$ cat config.mk
export PLATFORM = ihp-sg13g2
export DESIGN_NAME = led_seq_arbiter
export DESIGN_NICKNAME = d
export VERILOG_FILES = /design/src/rtl/led_seq_arbiter.sv
export SDC_FILE = /design/constraint.sdc
export NUM_CORES = 1
export LEC_CHECK = 0
export ABC_CLOCK_PERIOD_IN_PS = 1700
export CORE_AREA = 30 30 105 126
export DETAILED_ROUTE_END_ITERATION = 6
export DIE_AREA = 0 0 135 156
export DONT_BUFFER_PORTS = 1
export PLACE_DENSITY = 0.77
export SLEW_MARGIN = 20
export SYNTH_ARGS = -nofsm -noshare
export SYNTH_HDL_FRONTEND = slang
export SYNTH_SLANG_ARGS = --single-unit
$ cat constraint.sdc
create_clock -name clk -period 1.7 [get_ports clk]
set_input_delay 0.255 -clock clk [delete_from_list [all_inputs] [get_ports clk]]
set_output_delay 0.255 -clock clk [all_outputs]
set_load 0.005 [all_outputs]
$ cat src/rtl/led_seq_arbiter.sv
// Two-requester round-robin owner of a 3-to-8 LED decoder display.
// With no owner the display steps through an auto sequence paced by the prescaler tick.
module led_seq_arbiter #(
   parameter int unsigned TICK_DIV   = 62500000,
   parameter int unsigned HOLD_TICKS = 4
) (
   input  logic       clk,
   input  logic       rst,
   input  logic [1:0] req,
   input  logic [2:0] code0,
   input  logic [2:0] code1,
   output logic [1:0] grant,
   output logic [2:0] sel_code,
   output logic       tick,
   output logic       done
);

   localparam logic [27:0] TICK_LAST = 28'(TICK_DIV - 1);
   localparam logic [3:0]  HOLD_LAST = 4'(HOLD_TICKS - 1);

   typedef enum logic {
      AUTO = 1'b0,
      HOLD = 1'b1
   } state_t;

   state_t      state;
   logic [27:0] presc;
   logic [2:0]  auto_cnt;
   logic [3:0]  hold_cnt;
   logic        last_srv;
   logic        owner;
   logic        winner;
   logic        release_now;

   // Round-robin choice: a lone request wins outright, a tie goes to the
   // requester that was not served last.
   function automatic logic rr_pick(input logic [1:0] r, input logic last);
      case (r)
         2'b01:   return 1'b0;
         2'b10:   return 1'b1;
         default: return ~last;
      endcase
   endfunction

   function automatic logic [2:0] code_of(input logic idx, input logic [2:0] c0,
                                          input logic [2:0] c1);
      return idx ? c1 : c0;
   endfunction

   assign tick        = (presc == TICK_LAST);
   assign owner       = grant[1];
   assign winner      = rr_pick(req, last_srv);
   assign release_now = !req[owner] || (tick && (hold_cnt == HOLD_LAST));

   always_ff @(posedge clk) begin
      if (rst) begin
         presc <= '0;
      end else if (tick) begin
         presc <= '0;
      end else begin
         presc <= presc + 28'd1;
      end
   end

   always_ff @(posedge clk) begin
      if (rst) begin
         state    <= AUTO;
         auto_cnt <= '0;
         hold_cnt <= '0;
         last_srv <= 1'b1;
         grant    <= 2'b00;
         sel_code <= 3'b000;
         done     <= 1'b0;
      end else begin
         done <= 1'b0;
         case (state)
            AUTO: begin
               if (tick) begin
                  auto_cnt <= auto_cnt + 3'd1;
               end
               if (req != 2'b00) begin
                  state    <= HOLD;
                  grant    <= winner ? 2'b10 : 2'b01;
                  sel_code <= code_of(winner, code0, code1);
                  hold_cnt <= '0;
               end else begin
                  sel_code <= tick ? auto_cnt + 3'd1 : auto_cnt;
               end
            end
            HOLD: begin
               // Auto counter stays frozen here; the display shows it again on release.
               if (release_now) begin
                  state    <= AUTO;
                  grant    <= 2'b00;
                  sel_code <= auto_cnt;
                  last_srv <= owner;
                  hold_cnt <= '0;
                  done     <= 1'b1;
               end else if (tick) begin
                  hold_cnt <= hold_cnt + 4'd1;
               end
            end
            default: begin
               state <= AUTO;
               grant <= 2'b00;
            end
         endcase
      end
   end

endmodule

==> results of run 1 <==
==> worst min-delay path by stage <==
stage                                from                    end  slack (ps)  depth (start not counted)
global placement    last_srv$_SDFFE_PP1P_  last_srv$_SDFFE_PP1P_         310                          2
finish                                rst       state$_SDFF_PP0_          70                          1
floorplan           last_srv$_SDFFE_PP1P_  last_srv$_SDFFE_PP1P_         290                          2
global route                          rst       state$_SDFF_PP0_          50                          1
detailed placement  last_srv$_SDFFE_PP1P_  last_srv$_SDFFE_PP1P_         310                          2
CTS                                   rst       state$_SDFF_PP0_          70                          1
==> stage by stage <==
| stage | cell area, um2 | setup slack (ps) |
|---|---|---|
| global route | 4534 | 55.10 |
| CTS | 4511 | 64.45 |
| global placement | 4345 | 136.3 |
| finish | 4534 | 185.5 |
| detailed placement | 4345 | 134.6 |
| floorplan | 4327 | 335.6 |
==> per-layer routing <==
metal | vias up | share of wire
Metal1 | 912 | -
Metal2 | 717 | 0.59
Metal3 | 18 | 0.39
Metal4 | 0 | 0.016
Metal5 | - | 0
==> cell families (layout without fill, tap and decap cells) <==
group | count (synthesis) | in the layout
and+or+nand+nor | 107 | 107
DFF | 43 | 43
xor gates and xnor gates | 36 | 36
AOI/OAI and AO/OA | 28 | 28
buffers and inverters | 20 | 40
other | 1 | 43
muxes | 1 | 1
==> critical path: stages, from the launching register on <==
cell,delay (ps)
dfrbpq_1,220
nor4_1,190
nand4_1,130
buf_2,120
nor3_2,160
buf_1,120
buf_1,80
==> power by group through the flow <==
stage | clock network, mW | logic, mW | registers [mW]
after global routing | 0.477 | 0.0697 | 1.40
after global placement | 0 | 0.0585 | 1.41
after floorplan | 0 | 0.0501 | 1.41
final | 0.429 | 0.0611 | 1.40
after detailed placement | 0 | 0.0591 | 1.42
after CTS | 0.438 | 0.0596 | 1.40
==> state kept, by name, indices dropped and copies added (netlist names) <==
signal,cells
presc,28
hold_cnt,4
auto_cnt,3
sel_code,3
grant,2
done,1
last_srv,1
state,1
==> layout make-up <==
cell class              instances  area share
flip-flops and latches         43      0.4646
clock buffers                   9     0.02881
multi-input cells             172      0.3950
inverters                      13     0.01561
clock inverters                 5    0.006002
tie cells                      43     0.06883
repair buffers                 13     0.02121
==> cell usage in the layout, fill, tap and decap left out, types with 2 or more instances in the layout <==
cell type	instances
dfrbpq_1	43
tiehi	43
nor2_1	42
xnor2_1	19
inv_1	18
xor2_1	17
nand2_1	12
buf_1	12
nand3_1	11
o21ai_1	9
a21oi_1	9
buf_4	9
nor3_1	8
and2_1	7
nand4_1	7
and3_1	4
nor4_1	4
a21o_1	4
nand2b_1	3
a22oi_1	3
a221oi_1	3
and4_1	2
nor4_2	2
==> timing repair <==
item	CTS	global route
setup buffers	0	3
gates resized for setup	1	0
endpoints found under the setup margin	1	17
pin swaps	0	1
==> impl_metrics.env, run 1 <==
export IMPL_n_tap_cell=0
export IMPL_vias=1647
export IMPL_fillCellCount=367
export IMPL_wl_metal2_mm=3.475
export IMPL_synth_area_leaders="dfrbpq_1 52%, nor2_1 7.6%, xnor2_1 6.9%"
export IMPL_rrSetupSlack_ps=190
export IMPL_gr_usage_metal2=0.1114
export IMPL_status="finished clean"
export IMPL_routabilityCongestion=0.5119
export IMPL_dr_wl_metal4_um=93
export IMPL_finalCritPeriodShare=0.8909
export IMPL_fin_util=0.6449
export IMPL_fmax_mhz=660.3
export IMPL_combPwrFrac=0.032
export IMPL_dieWidth_um=135
export IMPL_yosysMostFrequentCell="dfrbpq_1"
export IMPL_synth_xor_area_frac=0.1299
export IMPL_use_metal4=0
export IMPL_power_frac_clock=0.227
export IMPL_dp_cells=281
export IMPL_synthSimpleGateAreaFrac=0.2368
export IMPL_reg2reg_to="presc[13]$_SDFF_PP0_"
export IMPL_skew_ps=6.714
export IMPL_drt_iter0_markers=59
export IMPL_grt_overflow=0
export IMPL_power_density_mw_per_mm2=416.3
export IMPL_leakagePower_nw=170.5
export IMPL_drt_total_wl_mm=5.879
export IMPL_regArea_mm2=0.002107
export IMPL_die_h_um=156
export IMPL_end_kind="output port"
export IMPL_gr_usage_all_layers=0.04023
export IMPL_ant_nets=0
export IMPL_synth_seq_cells=43
export IMPL_cts_buffers=9
export IMPL_grt_pass1_wl_mm=9.439
export IMPL_ir_drop_mv=2.748
export IMPL_startpoint="presc[12]$_SDFF_PP0_"
export IMPL_core_mm2=0.007031
export IMPL_synth_seq_area_share=0.5237
export IMPL_synth_ff_type="dfrbpq_1"
export IMPL_crit_path_start_kind="flop"
export IMPL_multi_input_area_mm2=0.001791
export IMPL_rsz0062_at_grt="no"
export IMPL_via_per_inst=5.527
export IMPL_crit_arrival_ps=1260
export IMPL_synth_compound_area_share=0.07214
export IMPL_antenna_cells=0
export IMPL_fp_row_count=25
export IMPL_cts_root_buf="buf_4"
export IMPL_fin_tns_setup_ps=0
export IMPL_drv_slew=0
export IMPL_period_minus_slack_ps=1515
export IMPL_fin_cells=298
export IMPL_setup_viol=0
export IMPL_swShare=0.1480
export IMPL_wl_metal3_mm=2.311
export IMPL_htreeDepth=3
export IMPL_synth_warnings=1
export IMPL_fin_total_pwr_mw=1.887
export IMPL_critPathKind="flop to output port"
export IMPL_synth_largest_area_cell="dfrbpq_1"
export IMPL_hold_path_class="input port to flop"
export IMPL_dieArea_mm2=0.02106
export IMPL_synthCells=236
export IMPL_area_growth_pct=12.72
export IMPL_timing_hold_ws_ps=68.33
export IMPL_drv_fanout=0
export IMPL_cp_endpoint="tick"
export IMPL_avgSynthCellArea_um2=17.04
export IMPL_syn_area_mm2=0.004023
export IMPL_cp_max_fo=5
export IMPL_clk_path_buf_depth=2
export IMPL_tritoncts="built"
export IMPL_p_int_mw=1.608
export IMPL_synth_comb_area_leader="simple AND/OR/NAND/NOR gates"
export IMPL_synth_top_area_frac=0.5237
export IMPL_ys_types=28
export IMPL_drc=0
export IMPL_tightest_slew_ps=276.3
export IMPL_ios=17
export IMPL_worstRegToRegCells=8
export IMPL_drive_gt1_frac=0.04698
export IMPL_clkSinkCount=43
export IMPL_critPathRequiredTime_ps=1440
export IMPL_synthMuxAreaShare=0.004511
export IMPL_grt_use_metal3=0.05568
export IMPL_hold_violations=0
export IMPL_max_slew_margin=0.8898
export IMPL_cap_violations=0
export IMPL_ys_top_cells_by_count="43 x dfrbpq_1, 42 x nor2_1, 19 x xnor2_1"
export IMPL_grt_max_degree=12
export IMPL_drt_pass1_iterations=4
export IMPL_wire_per_inst_um=19.73
export IMPL_layout_nets=305
export IMPL_p_switching_uw=279.2
export IMPL_clkTransAtPathRegs_ps=50
export IMPL_grt_pass1_vias=1628
export IMPL_initial_core_util=0.5721
export IMPL_antenna_found_initial=0
export IMPL_r2r_start="presc[12]$_SDFF_PP0_"
export IMPL_holdBufCountCts=0
export IMPL_dp_hpwl_mm=4.591
export IMPL_port_buffers=0
export IMPL_busiest_layer="Metal2"
export IMPL_p_seq_frac=0.740
export IMPL_clk_latency_ps=230
No activity file was read; power rests on OpenSTA's default activity.
==> run 2, diff against run 1 <==
--- a/config.mk
+++ b/config.mk
@@ -5,7 +5,8 @@
 export SDC_FILE = /design/constraint.sdc
 export NUM_CORES = 1
 export LEC_CHECK = 0
-export ABC_CLOCK_PERIOD_IN_PS = 1700
+export ABC_CLOCK_PERIOD_IN_PS = 1800
+export CAP_MARGIN = 20
 export CORE_AREA = 30 30 105 126
 export DETAILED_ROUTE_END_ITERATION = 6
 export DIE_AREA = 0 0 135 156
==> constraint.sdc (replaced) <==
create_clock -name clk -period 1.8 [get_ports clk]
set_input_delay 0.18 -clock clk [delete_from_list [all_inputs] [get_ports clk]]
set_output_delay 0.18 -clock clk [all_outputs]
set_load 0.005 [all_outputs]
==> run 2 against run 1 <==
Sequential power down 6%. First-iteration DRC count up 25%. Core utilization grew 0.28 points. Non-clock buffer count down 1. Clock skew decreased by 1.8 ps. Count of clock-buffer cells in the layout stayed put. Combinational power rose by 3.6%. Sequential cell count unchanged. Worst setup slack better by 57 ps. Largest cell class unchanged.
==> impl_metrics.env, run 2 (same netlist as run 1, synthesis figures left out) <==
export IMPL_status="finished clean"
export IMPL_drive_gt1_frac=0.04040
export IMPL_htreeDepth=3
export IMPL_cp_slowest_stage_delay_ps=370
export IMPL_dp_hpwl_mm=4.652
export IMPL_post_cts_resized=0
export IMPL_max_slew_margin=0.8489
export IMPL_clk_path_buf_depth=2
export IMPL_tightest_slew_ps=378.9
export IMPL_port_buffers=0
export IMPL_postCtsSetupBuffers=0
export IMPL_holdBufCountCts=4
export IMPL_area_growth_pct=13.22
export IMPL_layout_nets=304
export IMPL_antenna_cells=0
export IMPL_routabilityCongestion=0.5103
export IMPL_fin_tns_setup_ps=0
export IMPL_core_mm2=0.007031
export IMPL_timing_hold_ws_ps=66.52
export IMPL_ir_drop_mv=3.321
export IMPL_wl_metal2_mm=3.286
export IMPL_dp_cells=279
export IMPL_cts_root_buf="buf_4"
export IMPL_setup_viol=0
export IMPL_clk_latency_ps=230
export IMPL_tritoncts="built"
export IMPL_hold_violations=0
export IMPL_skew_ps=4.901
export IMPL_grt_pass1_wl_mm=9.475
export IMPL_dr_wl_metal4_um=307
export IMPL_n_tap_cell=0
export IMPL_grt_pass1_vias=1628
export IMPL_drt_pass1_iterations=4
export IMPL_fp_row_count=25
export IMPL_largestRegisters="presc: 28 flops, hold_cnt: 4 flops"
export IMPL_ios=17
export IMPL_fin_cells=297
export IMPL_drt_total_wl_mm=6.004
export IMPL_drv_slew=0
export IMPL_antenna_found_initial=0
export IMPL_drc=0
export IMPL_cts_buffers=9
export IMPL_hold_path_class="input port to flop"
export IMPL_crit_path_start_kind="flop"
export IMPL_dieWidth_um=135
export IMPL_wl_metal3_mm=2.411
export IMPL_drv_fanout=0
export IMPL_critPathKind="flop to output port"
export IMPL_regMostFlops="presc"
export IMPL_finalCritPeriodShare=0.8651
export IMPL_leakagePower_nw=169.9
export IMPL_power_density_mw_per_mm2=391.7
export IMPL_via_per_inst=5.475
export IMPL_fmax_mhz=642.2
export IMPL_crit_arrival_ps=1380
export IMPL_fillCellCount=364
export IMPL_period_minus_slack_ps=1557
export IMPL_initial_core_util=0.5721
export IMPL_cp_cell_sequence="nor4_1 -> nand4_1 -> nor3_1 -> buf_1"
export IMPL_ant_nets=0
export IMPL_largest_reg_flops=28
export IMPL_clkTransAtPathRegs_ps=40
export IMPL_drt_iter0_markers=74
export IMPL_grt_overflow=0
export IMPL_clkSinkCount=43
export IMPL_end_kind="output port"
export IMPL_slowest_stage="nor3_1"
export IMPL_critPathRequiredTime_ps=1620
export IMPL_cap_violations=0
export IMPL_final_cell_mix="43 x dfrbpq_1, 43 x tiehi, 42 x nor2_1"
export IMPL_die_h_um=156
export IMPL_dieArea_mm2=0.02106
export IMPL_vias=1626
export IMPL_rsz0062_at_grt="no"
export IMPL_cp_max_fo=5
export IMPL_gr_usage_all_layers=0.04114
export IMPL_wire_per_inst_um=20.22
export IMPL_rrSetupSlack_ps=270
export IMPL_grt_max_degree=9
run 2: changes by cell type in the layout (fill, tap and decap cells not counted), sizes merged:
cell	before	now
buf	22	17
dlygate4sd3	0	4
run 2: stage by stage:
stage | utilization | cell area (um2) | setup WS [ps] | power, mW
final | 0.6477 | 4554 | 242.8 | 1.784
after floorplan | - | 4327 | 435.6 | 1.379
after CTS | 0.6477 | 4554 | 218.6 | 1.801
after global placement | 0.6160 | 4331 | 346.7 | 1.392
after global routing | 0.6477 | 4554 | 73.05 | 1.847
after detailed placement | 0.6160 | 4331 | 299.8 | 1.392
run 2: final timing paths:
kind,start,end,cells past startpoint
min reg2reg,last_srv$_SDFFE_PP1P_,last_srv$_SDFFE_PP1P_,2
min,rst,last_srv$_SDFFE_PP1P_,2
max reg2reg,presc[12]$_SDFF_PP0_,sel_code[1]$_SDFFE_PP0P_,7
max,presc[12]$_SDFF_PP0_,tick,4
run 2: worst max-delay path: cells and delay by family, from the launching register on:
family	cells	cell delay (ps)
flops	1	220
simple gates	3	770
buf+inv	1	160
run 2: where the power goes:
part | total (mW) | internal (mW) | switching, mW
registers | 1.32 | 1.31 | 0.0117
logic | 0.0633 | 0.0234 | 0.0398
clock network | 0.401 | 0.192 | 0.209
total | 1.78 | 1.52 | 0.260
run 2: cell type report:
| class | instances | area, um2 | share of cell area |
|---|---|---|---|
| Sequential cell | 43 | 2107 | 0.4626 |
| Multi-Input combinational cell | 172 | 1784 | 0.3916 |
| Tie cell | 43 | 312.1 | 0.06853 |
| Clock buffer | 9 | 130.6 | 0.02869 |
| Timing Repair Buffer | 12 | 123.4 | 0.02709 |
| Inverter | 13 | 70.76 | 0.01554 |
| Clock inverter | 5 | 27.22 | 0.005976 |
run 2: layer usage:
metal	part of all wire	global-route usage
Metal3	0.40	0.05909
Metal5	0	0
Metal2	0.55	0.1112
Metal4	0.051	0
==> run 3, diff against run 2 <==
--- a/config.mk
+++ b/config.mk
@@ -12,6 +12,7 @@
 export DIE_AREA = 0 0 135 156
 export DONT_BUFFER_PORTS = 1
 export PLACE_DENSITY = 0.77
+export REMOVE_ABC_BUFFERS = 1
 export SLEW_MARGIN = 20
 export SYNTH_ARGS = -nofsm -noshare
 export SYNTH_HDL_FRONTEND = slang
==> run 3 against run 2 <==
Worst setup slack worse by 83 ps. Final cell count is 0.67% lower. Sequential share of layout area is 0.24 points higher. Die area stayed put. Core utilization shrank 0.34 points. Hold slack lost 4.7 ps. Critical path depth is 3 higher. Maximum frequency is 5.1% lower.
==> impl_metrics.env, run 3 (same netlist as run 1, synthesis figures left out) <==
export IMPL_max_slew_margin=0.8516
export IMPL_wire_per_inst_um=20.79
export IMPL_dr_wl_metal4_um=104
export IMPL_wl_metal2_mm=3.722
export IMPL_drt_total_wl_mm=6.133
export IMPL_power_density_mw_per_mm2=394.2
export IMPL_crit_arrival_ps=1730
export IMPL_regMostFlops="presc"
export IMPL_largest_reg_flops=28
export IMPL_hold_violations=0
export IMPL_dieWidth_um=135
export IMPL_dp_hpwl_mm=4.735
export IMPL_period_minus_slack_ps=1640
export IMPL_cp_cell_sequence="nor4_1 -> nand4_1 -> or3_1 -> o21ai_1 -> buf_1 -> o21ai_1 -> a21oi_1"
export IMPL_drt_pass1_iterations=4
export IMPL_drv_slew=0
export IMPL_cts_buffers=9
export IMPL_rsz0062_at_grt="yes"
export IMPL_critPathKind="flop to flop"
export IMPL_final_area_mm2=0.004531
export IMPL_end_kind="flop"
export IMPL_clk_latency_ps=230
export IMPL_fin_tns_setup_ps=0
export IMPL_leakagePower_nw=170.2
export IMPL_cp_slowest_stage_delay_ps=300
export IMPL_critPathRequiredTime_ps=1890
export IMPL_final_cell_mix="43 x dfrbpq_1, 43 x tiehi, 42 x nor2_1"
export IMPL_hold_path_class="input port to flop"
export IMPL_drive_gt1_frac=0.04068
export IMPL_core_mm2=0.007031
export IMPL_drt_iter0_markers=85
export IMPL_grt_max_degree=11
export IMPL_antenna_found_initial=0
export IMPL_ir_drop_mv=2.397
export IMPL_slowest_stage="or3_1"
export IMPL_drc=0
export IMPL_finalCritPeriodShare=0.9114
export IMPL_fp_row_count=25
export IMPL_gr_usage_all_layers=0.04287
export IMPL_crit_top_cell="o21ai_1"
export IMPL_fmax_mhz=609.6
export IMPL_routabilityCongestion=0.4542
export IMPL_cp_buffers_inverters=1
export IMPL_antenna_cells=0
export IMPL_largestRegisters="presc: 28 flops, hold_cnt: 4 flops"
export IMPL_drv_fanout=0
export IMPL_clkSinkCount=43
export IMPL_postCtsSetupBuffers=0
export IMPL_grt_overflow=0
export IMPL_tritoncts="built"
export IMPL_grt_pass1_wl_mm=10.10
export IMPL_clkTransAtPathRegs_ps=40
export IMPL_cts_root_buf="buf_4"
export IMPL_place_area_mm2=0.004324
export IMPL_skew_ps=4.851
export IMPL_via_per_inst=5.539
export IMPL_post_cts_resized=0
export IMPL_crit_path_start_kind="flop"
export IMPL_die_h_um=156
export IMPL_ios=17
export IMPL_clk_path_buf_depth=2
export IMPL_htreeDepth=3
export IMPL_n_tap_cell=0
export IMPL_ant_nets=0
export IMPL_initial_core_util=0.5721
export IMPL_tightest_slew_ps=372.1
export IMPL_vias=1634
export IMPL_cap_violations=0
export IMPL_dieArea_mm2=0.02106
export IMPL_grt_pass1_vias=1674
export IMPL_status="finished clean"
export IMPL_setup_viol=0
export IMPL_fin_util=0.6444
export IMPL_cp_max_fo=8
export IMPL_area_growth_pct=12.63
export IMPL_port_buffers=0
export IMPL_wl_metal3_mm=2.307
export IMPL_fin_total_pwr_mw=1.786
export IMPL_layout_nets=302
export IMPL_critPathTopFamily="simple AND/OR/NAND/NOR gates"
run 3: cell count changes in the layout (fill, tap and decap cells not counted):
cell	before	now
buf_1	8	7
dlygate4sd3_1	4	3
run 3: metal layers:
layer,vias up,global-route usage,part of all wire
Metal5,-,0,0
Metal4,0,0,0.017
Metal3,26,0.05841,0.38
Metal2,712,0.1199,0.61
Metal1,896,-,-
run 3: worst reg2reg max path, stage delays in order, from the launching register on:
cell	delay [ps]
dfrbpq_1	220
nor4_1	170
nand4_1	260
or3_1	300
o21ai_1	190
buf_1	180
o21ai_1	90
a21oi_1	90
run 3: final timing paths:
kind | startpoint | to | slack (ps) | cells past startpoint
worst max-delay path | presc[12]$_SDFF_PP0_ | sel_code[1]$_SDFFE_PP0P_ | 160 | 7
worst min-delay path | rst | last_srv$_SDFFE_PP1P_ | 60 | 2
worst max register to register | presc[12]$_SDFF_PP0_ | sel_code[1]$_SDFFE_PP0P_ | 160 | 7
worst min register to register | last_srv$_SDFFE_PP1P_ | last_srv$_SDFFE_PP1P_ | 320 | 2
run 3: per-stage QoR:
stage | setup slack (ps) | hold slack, ps | std cells
floorplan | 356.7 | 232.7 | 271
global placement | 276.5 | 241.4 | 278
detailed placement | 181.4 | 243.4 | 278
CTS | 162.0 | 2.076 | 293
global route | -13.61 | 43.53 | 295
finish | 159.6 | 61.77 | 295
run 3: layout make-up:
| class | count | area [um2] |
|---|---|---|
| flip-flops and latches | 43 | 2107 |
| clock inverters | 5 | 27.22 |
| tie cells | 43 | 312.1 |
| repair buffers | 10 | 99.79 |
| multi-input cells | 172 | 1784 |
| clock buffers | 9 | 130.6 |
| inverters | 13 | 70.76 |
| fillers | 366 | 2500 |
run 3: what timing repair did:
| action | in CTS | in global routing |
|---|---|---|
| hold buffers | 1 | 2 |
| endpoints found under the setup margin | 0 | 1 |
| endpoints found under the hold margin | 2 | 4 |
run 3: report_power, final:
part	total [mW]	switching, mW	internal, mW
Sequential	1.32	0.0123	1.31
Combinational	0.0617	0.0397	0.0219
Clock	0.404	0.212	0.192
Total	1.79	0.264	1.52
